[src/rtl/serial_addsub_ctrl.sv]
// Bit-serial adder/subtractor with IDLE/RUN/DONE control.
// One full-adder cell and a carry register process one bit per RUN cycle,
// LSB first; subtraction is a + ~b + 1 with the +1 preloaded into the carry.
module serial_addsub_ctrl #(
  parameter int unsigned WIDTH = 8
) (
  input  logic             clk,
  input  logic             rst_n,
  input  logic             start,
  input  logic             sub,
  input  logic [WIDTH-1:0] a,
  input  logic [WIDTH-1:0] b,
  output logic             busy,
  output logic             done,
  output logic [WIDTH-1:0] s,
  output logic             cout,
  output logic             ovf
);

  localparam int unsigned CntW = (WIDTH > 1) ? $clog2(WIDTH) : 1;
  localparam logic [CntW-1:0] LastIdx = CntW'(WIDTH - 1);

  typedef enum logic [1:0] {
    StIdle,
    StRun,
    StDone
  } state_e;

  state_e          state_q, state_d;
  logic [WIDTH-1:0] a_q, b_q, s_q;
  logic            sub_q, carry_q, cout_q, ovf_q;
  logic [CntW-1:0] cnt_q;

  logic bit_a, bit_b, fa_sum, fa_cout;
  logic accept, last_bit;

  // Single full-adder cell; B is inverted in subtract mode.
  assign bit_a   = a_q[0];
  assign bit_b   = b_q[0] ^ sub_q;
  assign fa_sum  = bit_a ^ bit_b ^ carry_q;
  assign fa_cout = (bit_a & bit_b) | (carry_q & (bit_a ^ bit_b));

  assign accept   = (state_q == StIdle) && start;
  assign last_bit = (state_q == StRun) && (cnt_q == LastIdx);

  // State register.
  always_ff @(posedge clk or negedge rst_n) begin
    if (!rst_n) begin
      state_q <= StIdle;
    end else begin
      state_q <= state_d;
    end
  end

  // Next-state logic.
  always_comb begin
    state_d = state_q;
    unique case (state_q)
      StIdle:  if (start) state_d = StRun;
      StRun:   if (last_bit) state_d = StDone;
      StDone:  state_d = StIdle;
      default: state_d = StIdle;
    endcase
  end

  // Operand capture, serial datapath and result flags.
  always_ff @(posedge clk or negedge rst_n) begin
    if (!rst_n) begin
      a_q     <= '0;
      b_q     <= '0;
      sub_q   <= 1'b0;
      cnt_q   <= '0;
      carry_q <= 1'b0;
      s_q     <= '0;
      cout_q  <= 1'b0;
      ovf_q   <= 1'b0;
    end else if (accept) begin
      a_q     <= a;
      b_q     <= b;
      sub_q   <= sub;
      cnt_q   <= '0;
      carry_q <= sub;
    end else if (state_q == StRun) begin
      a_q        <= {1'b0, a_q[WIDTH-1:1]};
      b_q        <= {1'b0, b_q[WIDTH-1:1]};
      s_q[cnt_q] <= fa_sum;
      carry_q    <= fa_cout;
      if (last_bit) begin
        // carry_q here is the carry into the MSB.
        cout_q <= fa_cout;
        ovf_q  <= carry_q ^ fa_cout;
      end else begin
        cnt_q <= cnt_q + 1'b1;
      end
    end
  end

  // Status decodes straight from state so reset clears them immediately.
  always_comb begin
    busy = (state_q == StRun);
    done = (state_q == StDone);
    s    = s_q;
    cout = cout_q;
    ovf  = ovf_q;
  end

endmodule

[config.mk]
export PLATFORM = ihp-sg13g2
export DESIGN_NAME = serial_addsub_ctrl
export DESIGN_NICKNAME = d
export VERILOG_FILES = /design/src/rtl/serial_addsub_ctrl.sv
export SDC_FILE = /design/constraint.sdc
export NUM_CORES = 1
export LEC_CHECK = 0
export BUFFER_PORTS_ARGS = -buffer_cell sg13g2_buf_2
export CORE_UTILIZATION = 25
export DETAILED_ROUTE_END_ITERATION = 7
export GPL_TIMING_DRIVEN = 0
export SYNTH_ARGS = -nofsm -noshare
export SYNTH_HDL_FRONTEND = slang
export SYNTH_SLANG_ARGS = --single-unit
export TNS_END_PERCENT = 50
[constraint.sdc]
create_clock -name clk -period 1 [get_ports clk]
set_input_delay 0.1 -clock clk [delete_from_list [all_inputs] [get_ports clk]]
set_output_delay 0.1 -clock clk [all_outputs]
set_load 0.1 [all_outputs]
==> flow_metrics.env, run 1 <==
export IMPL_run_status="finished, final reports clean"
export IMPL_synth_warnings=1
export IMPL_rsz0062_at_grt="true"
export IMPL_dieArea_um2=19200
export IMPL_relSlewSlack=0.907
export IMPL_place_hpwl_um=3600
export IMPL_clk_latency_ns=0.22
export IMPL_grt_first_pass_wirelength_um=7680
export IMPL_crit_chain="inv_2 -> nand2_2 -> inv_4 -> buf_8 -> buf_8 -> buf_16 -> buf_16"
export IMPL_post_route_period_util=0.977
export IMPL_antenna_cells=0
export IMPL_finalHoldViolations=0
export IMPL_synth_top_cell_by_area="dfrbpq_1"
export IMPL_avgSynthCellArea_um2=18.7
export IMPL_final_common_cell="nand2_1"
export IMPL_p_leak_uw=0.463
export IMPL_mostFrequentLayoutCells="nand2_1, buf_2, dfrbpq_1"
export IMPL_cts_max_level=3
export IMPL_core_area_um2=10500
export IMPL_final_nets=223
export IMPL_postSynthNetCount=164
export IMPL_antenna_found_initial=0
export IMPL_pwr_density_cell_nw_per_um2=1800
export IMPL_syn_inst=144
export IMPL_fillCellCount=709
export IMPL_setup_slack_ns=0.0234
export IMPL_skew_ns=0.00468
export IMPL_synthDistinctLibCells=25
export IMPL_tritoncts="built"
export IMPL_globalRouteOverflowTotal=0
export IMPL_vias=1167
export IMPL_crit_path_end_kind="primary output"
export IMPL_finalMaxSlewViolations=0
export IMPL_clock_sinks=33
export IMPL_start_util=0.255
export IMPL_cts_root_buffer="buf_4"
export IMPL_grt_pass1_vias=1251
export IMPL_finalPower_uw=6090
export IMPL_ys_seq_area_frac=0.602
export IMPL_crit_path_max_incr_delay_ns=0.20
export IMPL_die_y_um=139
export IMPL_worstPathMaxFanout=8
export IMPL_synth_area_leaders="dfrbpq_1, nand2_1, a22oi_1, mux2_1, o21ai_1"
export IMPL_drc=0
export IMPL_hold_class="input port to flop"
export IMPL_irDropWorstVdd_mv=8.31
export IMPL_post_place_ws_ns=-0.433
export IMPL_fin_util=0.321
export IMPL_die_w_um=139
export IMPL_synth_top_area_frac=0.602
export IMPL_ant_nets=0
export IMPL_synth_area_um2=2690
export IMPL_numCtsBuffers=9
export IMPL_required_ns=0.90
export IMPL_critPathArrivalTime_ns=0.88
export IMPL_place_inst=185
export IMPL_grt_usage=0.0380
export IMPL_maxCapViolations=0
export IMPL_path_class="flop to primary output"
export IMPL_num_tap_cells=0
export IMPL_multi_input_area_um2=989
export IMPL_synth_ff_type="dfrbpq_1"
export IMPL_fanout_violations=0
export IMPL_path_delay_family="buffers and inverters"
export IMPL_fin_cells=208
export IMPL_cp_num_buf_inv=6
export IMPL_setup_viol=0
export IMPL_viasPerCell=5.61
export IMPL_post_drt_wl_per_cell_um=23.9
export IMPL_cts_clk_slew_worst_paths_ns=0.04
export IMPL_max_freq_mhz=1020
export IMPL_dr_pass1_iters=4
export IMPL_seqCellArea_um2=1620
export IMPL_fp_row_count=27
export IMPL_io_pins=32
export IMPL_cp_start_kind="flop"
export IMPL_setup_tns_ns=0
export IMPL_drt_total_wl_um=4970
export IMPL_grt_max_degree=9
export IMPL_crit_slowest_cell="dfrbpq_2"
export IMPL_tightest_slew_ns=0.233
export IMPL_port_buffers=31
export IMPL_layout_drive_gt1_share=0.274
export IMPL_gp_congestion=0.497
export IMPL_syn_to_final_growth_pct=25.7
export IMPL_ys_ff_latch=33
export IMPL_clock_path_buffers=2
export IMPL_period_minus_slack_ns=0.977
export IMPL_drt_initial_drc_count=33
[through the flow]
stage	instance area, um2	hold WS, ns
finish	3380	0.0359
global route	3380	0.0244
CTS	3310	0.0204
detailed placement	3040	0.265
global placement	2970	0.264
floorplan	2690	0.196
[path summary, 6_finish.rpt]
check                           cells after the start  slack, ns       start         end
worst min-delay path                                3       0.04        a[7]      a_q[7]
worst max-delay path                                7       0.02  state_q[1]        busy
max in group asynchronous                           4       0.23       rst_n        s[2]
min in group asynchronous                           2       0.21       rst_n  state_q[1]
worst min register to register                      2       0.29        cout        cout
worst max register to register                      5       0.08  state_q[1]        s[0]
[cell usage after synthesis, types with 2 or more instances]
library cell and instances:
mux2_1 8, buf_1 3, a22oi_1 15, xnor2_1 3, dfrbpq_1 33, a21oi_1 5, nor2_1 8, o21ai_1 8
nand2_1 35, nor3_1 6, nand2b_1 2, inv_1 4, nor2b_1 2
[state kept, by name, summed over array words and instances (netlist names)]
register and cells:
cout 1, sub_q 1, a_q 8, cnt_q 3, carry_q 1, b_q 8, s 8, state_q 2
ovf 1
[repair_timing]
action                     CTS  global route
gates cloned                 0             0
pin swaps                    3             2
setup buffers                4             4
setup endpoints to repair   28            19
resized for setup           16             3
hold buffers                 0             0
[tightest hold or removal path, delay by kind of cell]
family / cells / cell delay (ns)
AO/OA/AOI/OAI: 1 / 0.04
buffers and inverters: 1 / 0.06
AND/OR/NAND/NOR: 1 / 0.03
[power by group]
part / switching, uW / internal, uW
clock: 331 / 350
combinational: 1540 / 975
sequential: 271 / 2620
[cell type report]
type,instances,area share
flip-flops and latches,33,0.481
clock buffers,9,0.0387
repair buffers,49,0.155
inverters,4,0.00859
clock inverters,7,0.0113
multi-input cells,102,0.293
plain buffers,4,0.0134
[kinds of logic (layout without fill, tap and decap cells)]
logic type | after synthesis | count (layout) | synth area share
XOR/XNOR | 4 | 4 | 0.0216
buffers and inverters | 9 | 73 | 0.0304
flip-flops | 33 | 33 | 0.602
AND/OR/NAND/NOR | 61 | 61 | 0.183
multiplexers | 8 | 8 | 0.0540
AO/OA/AOI/OAI | 29 | 29 | 0.109
[layer usage]
metal / vias up / routed length, um / GRT usage
Metal1: 644 / - / -
Metal5: - / 0 / 0
Metal3: 14 / 2560 / 0.0737
Metal4: 0 / 94 / 0
Metal2: 509 / 2310 / 0.0780
Power figures use the tool's default switching activity.
==> inputs of run 2 (changes only) <==
Settings changed: PLACE_DENSITY set to 0.54.
==> run 2 against run 1 <==
Effect of this change: the flow now finishes with violations (negative setup slack); flip-flop and latch count is the same; routed wire length is 1.9% higher; clock skew shrank 0.00099 ns; highest routed layer unchanged.
==> flow_metrics.env, run 2 (synthesized netlist as in run 1, its figures left out) <==
export IMPL_post_route_period_util=1.01
export IMPL_worstPathMaxFanout=8
export IMPL_grt_util_metal3=0.0710
export IMPL_cp_start_kind="flop"
export IMPL_path_class="flop to primary output"
export IMPL_setup_slack_ns=-0.00532
export IMPL_cts_hold_buf=0
export IMPL_grt_usage=0.0384
export IMPL_crit_path_end_kind="primary output"
export IMPL_clk_latency_ns=0.23
export IMPL_place_inst=185
export IMPL_ant_nets=0
export IMPL_antenna_cells=0
export IMPL_place_hpwl_um=3570
export IMPL_vias=1168
export IMPL_globalRouteOverflowTotal=0
export IMPL_drt_initial_drc_count=44
export IMPL_critPathArrivalTime_ns=0.91
export IMPL_pwr_density_cell_nw_per_um2=1800
export IMPL_cts_clk_slew_worst_paths_ns=0.04
export IMPL_die_y_um=139
export IMPL_finalHoldViolations=0
export IMPL_setup_viol=1
export IMPL_finalMaxSlewViolations=0
export IMPL_fin_cells=207
export IMPL_mostFrequentLayoutCells="nand2_1, buf_2, dfrbpq_1"
export IMPL_period_minus_slack_ns=1.01
export IMPL_syn_to_final_growth_pct=25.6
export IMPL_gp_congestion=0.490
export IMPL_cts_max_level=3
export IMPL_clock_sinks=33
export IMPL_port_buffers=31
export IMPL_tritoncts="built"
export IMPL_drc=0
export IMPL_timing_hold_ws_ns=0.0437
export IMPL_relSlewSlack=0.910
export IMPL_required_ns=0.90
export IMPL_grt_max_degree=9
export IMPL_dieArea_um2=19200
export IMPL_grt_util_metal4=0
export IMPL_max_freq_mhz=995
export IMPL_post_drt_wl_per_cell_um=24.4
export IMPL_grt_first_pass_wirelength_um=7880
export IMPL_drt_total_wl_um=5060
export IMPL_tightest_slew_ns=0.227
export IMPL_layout_drive_gt1_share=0.275
export IMPL_start_util=0.255
export IMPL_rsz0062_at_grt="true"
export IMPL_grt_pass1_vias=1299
export IMPL_fillCellCount=706
export IMPL_dr_pass1_iters=4
export IMPL_irDropWorstVdd_mv=28.6
export IMPL_grt_busiest_layer="Metal2"
export IMPL_post_place_ws_ns=-0.429
export IMPL_fin_util=0.320
export IMPL_maxCapViolations=0
export IMPL_final_nets=222
export IMPL_viasPerCell=5.64
export IMPL_cts_root_buffer="buf_4"
export IMPL_antenna_found_initial=0
export IMPL_fp_row_count=27
export IMPL_final_common_cell="nand2_1"
export IMPL_clock_path_buffers=2
export IMPL_hold_class="input port to flop"
export IMPL_core_area_um2=10500
export IMPL_num_tap_cells=0
export IMPL_io_pins=32
export IMPL_grtUsagemetal2=0.0839
export IMPL_p_leak_uw=0.463
export IMPL_fanout_violations=0
export IMPL_die_w_um=139
export IMPL_numCtsBuffers=9
export IMPL_skew_ns=0.00369
export IMPL_run_status="complete, but fails checks"
export IMPL_violations="negative setup slack"
run 2: changes by cell type in the layout (fill, tap and decap cells not counted):
cell,previous run,this run
buf_1,14,13
buf_2,33,34
buf_4,11,10
dfrbpq_1,29,30
dfrbpq_2,4,3
nor4_1,1,0
nor4_2,0,1
run 2: what timing repair did:
action | CTS | global route
setup buffers | 4 | 3
setup endpoints to repair | 28 | 21
gates resized for setup | 16 | 4
pin swaps | 3 | 1
run 2: metrics by stage:
stage | setup TNS, ns | total power (uW) | instance area [um2]
final | -0.00532 | 6070 | 3370
after CTS | -0.126 | 6030 | 3330
after global routing | -0.0935 | 6420 | 3370
after floorplan | 0 | 4570 | 2690
after global placement | -0.0776 | 5040 | 2970
after detailed placement | -4.12 | 5090 | 3040
run 2: cell type report:
| cell class | instances | area (um2) | area share |
|---|---|---|---|
| buffer | 4 | 45.4 | 0.0134 |
| clock buffer | 9 | 131 | 0.0387 |
| sequential | 33 | 1620 | 0.481 |
| inverter | 4 | 29.0 | 0.00860 |
| multi-input combinational | 102 | 1000 | 0.296 |
| timing repair buffer | 48 | 510 | 0.151 |
| clock inverter | 7 | 38.1 | 0.0113 |
run 2: routing by layer:
metal   up-vias  routed length, um
Metal5        -                  0
Metal4        0                 13
Metal3        3               2580
Metal2      522               2460
Metal1      643                  -
run 2: critical path: stages (launching register included):
cell and delay [ns]:
dfrbpq_2 0.20, inv_2 0.05, nand2_2 0.07, inv_4 0.05, buf_16 0.08, buf_8 0.07, buf_8 0.08, buf_16 0.08
run 2: path summary, 6_finish.rpt:
kind	cells past startpoint	endpoint	from	slack [ns]
max	7	busy	state_q[1]	-0.005
min	3	a_q[7]	a[7]	0.04
max reg2reg	5	s[6]	state_q[1]	0.07
min reg2reg	2	a_q[1]	a_q[1]	0.29
max in group asynchronous	4	a_q[7]	rst_n	0.23
min in group asynchronous	2	state_q[1]	rst_n	0.20
run 2: power by group:
group          total (uW)  switching (uW)  internal, uW
clock network         687             337           350
logic                2490            1520           969
registers            2890             279          2610
total                6070            2140          3930
==> inputs of run 3 (changes only) <==
Settings changed: CORE_ASPECT_RATIO set to 0.8.
==> run 3 against run 2 <==
Effect of this change: the flow now finishes without violations; flip-flop and latch count unchanged; sequential share of layout area decreased by 0.43 points; clock power about the same; design area increased by 1.0%; power increased by 2.3%; sequential power about the same; global-route usage increased by 0.17 points; non-clock buffer count decreased by 1; core utilization increased by 0.58 points; maximum frequency increased by 1.7%; largest cell class unchanged; highest routed layer unchanged.
==> flow_metrics.env, run 3 (synthesized netlist as in run 1, its figures left out) <==
export IMPL_critPathArrivalTime_ns=0.89
export IMPL_vias=1147
export IMPL_clock_sinks=33
export IMPL_worstPathMaxFanout=8
export IMPL_post_route_period_util=0.988
export IMPL_core_area_um2=10500
export IMPL_grt_usage=0.0402
export IMPL_skew_ns=0.00416
export IMPL_antenna_found_initial=0
export IMPL_tightest_slew_ns=0.237
export IMPL_grt_max_degree=9
export IMPL_rsz0062_at_grt="true"
export IMPL_critPathMostFrequentCell="buf_16"
export IMPL_place_inst=185
export IMPL_gp_congestion=0.497
export IMPL_crit_slowest_cell="dfrbpq_2"
export IMPL_grt_pass1_vias=1327
export IMPL_cts_hold_buf=0
export IMPL_syn_to_final_growth_pct=26.9
export IMPL_fp_row_count=24
export IMPL_path_class="flop to primary output"
export IMPL_drt_initial_drc_count=49
export IMPL_irDropWorstVdd_mv=18.3
export IMPL_finalHoldViolations=0
export IMPL_cp_start_kind="flop"
export IMPL_clk_latency_ns=0.22
export IMPL_port_buffers=31
export IMPL_finalMaxSlewViolations=0
export IMPL_setup_viol=0
export IMPL_tritoncts="built"
export IMPL_p_leak_uw=0.456
export IMPL_run_status="finished, final reports clean"
export IMPL_start_util=0.257
export IMPL_hold_class="input port to flop"
export IMPL_fin_util=0.326
export IMPL_pwr_density_cell_nw_per_um2=1820
export IMPL_period_minus_slack_ns=0.988
export IMPL_die_y_um=128
export IMPL_layout_drive_gt1_share=0.272
export IMPL_fanout_violations=0
export IMPL_cts_max_level=3
export IMPL_cp_num_buf_inv=6
export IMPL_io_pins=32
export IMPL_fin_cells=206
export IMPL_crit_path_end_kind="primary output"
export IMPL_drt_total_wl_um=5260
export IMPL_relSlewSlack=0.906
export IMPL_post_drt_wl_per_cell_um=25.5
export IMPL_dr_pass1_iters=4
export IMPL_mostFrequentLayoutCells="nand2_1, buf_2, dfrbpq_1"
export IMPL_viasPerCell=5.57
export IMPL_drc=0
export IMPL_maxCapViolations=0
export IMPL_dieArea_um2=19300
export IMPL_path_delay_family="buffers and inverters"
export IMPL_cts_clk_slew_worst_paths_ns=0.04
export IMPL_num_tap_cells=0
export IMPL_max_freq_mhz=1010
export IMPL_clock_path_buffers=2
export IMPL_crit_path_max_incr_delay_ns=0.21
export IMPL_numCtsBuffers=9
export IMPL_grt_first_pass_wirelength_um=8200
export IMPL_globalRouteOverflowTotal=0
export IMPL_crit_chain="inv_4 -> nand2_2 -> inv_4 -> buf_16 -> buf_16 -> buf_16 -> buf_16"
export IMPL_place_hpwl_um=3850
export IMPL_cts_root_buffer="buf_4"
export IMPL_antenna_cells=0
export IMPL_final_nets=221
export IMPL_required_ns=0.90
export IMPL_die_w_um=151
export IMPL_ant_nets=0
export IMPL_final_common_cell="nand2_1"
[run 3: cell count changes in the layout (fill, tap and decap cells not counted), sizes merged]
cell / before / now
buf: 61 / 60
[run 3: power by group]
part           internal [uW]  switching, uW
combinational           1070           1570
sequential              2620            275
clock                    350            333
total                   4040           2170
[run 3: worst paths after layout]
check | cells past startpoint | endpoint | slack (ns) | start
max | 7 | busy | 0.01 | state_q[1]
min | 3 | b_q[7] | 0.04 | b[7]
max reg2reg | 5 | s[0] | 0.07 | state_q[1]
min reg2reg | 2 | b_q[2] | 0.29 | b_q[2]
max in group asynchronous | 4 | b_q[2] | 0.21 | rst_n
min in group asynchronous | 2 | sub_q | 0.21 | rst_n
[run 3: cell type report]
class | count | area (um2)
fillers | 698 | 7040
flip-flops and latches | 33 | 1620
multi-input cells | 102 | 989
repair buffers | 47 | 528
clock buffers | 9 | 131
plain buffers | 4 | 67.1
clock inverters | 7 | 38.1
inverters | 4 | 32.7
[run 3: metal layers]
layer   up-vias  share of wire  track usage  wire length [um]
Metal5        -              0            0                 0
Metal4        0         0.0063            0                33
Metal3        8           0.50       0.0762              2610
Metal2      493           0.50       0.0849              2610
Metal1      646              -            -                 -
[run 3: stage by stage]
step	total power (uW)	hold slack [ns]	area [um2]	TNS, ns	setup WS [ns]
floorplan	4570	0.196	2690	0	0.0389
global placement	5050	0.271	2970	-0.176	-0.0262
detailed placement	5120	0.275	3040	-4.76	-0.449
CTS	6190	0.0326	3390	-0.0911	-0.0161
global route	6570	0.0199	3410	-0.0571	-0.0571
finish	6210	0.0400	3410	0	0.0116
[run 3: worst reg2reg max path, stage delays in order, from the launching register on]
cell,delay [ns]
dfrbpq_2,0.21
inv_4,0.04
nand2_2,0.07
buf_1,0.15
nor4_1,0.16
mux2_1,0.20
[run 3: timing repair]
action	CTS	global route
gates resized for setup	20	2
pin swaps	4	1
setup buffers	5	1
setup endpoints to repair	29	15
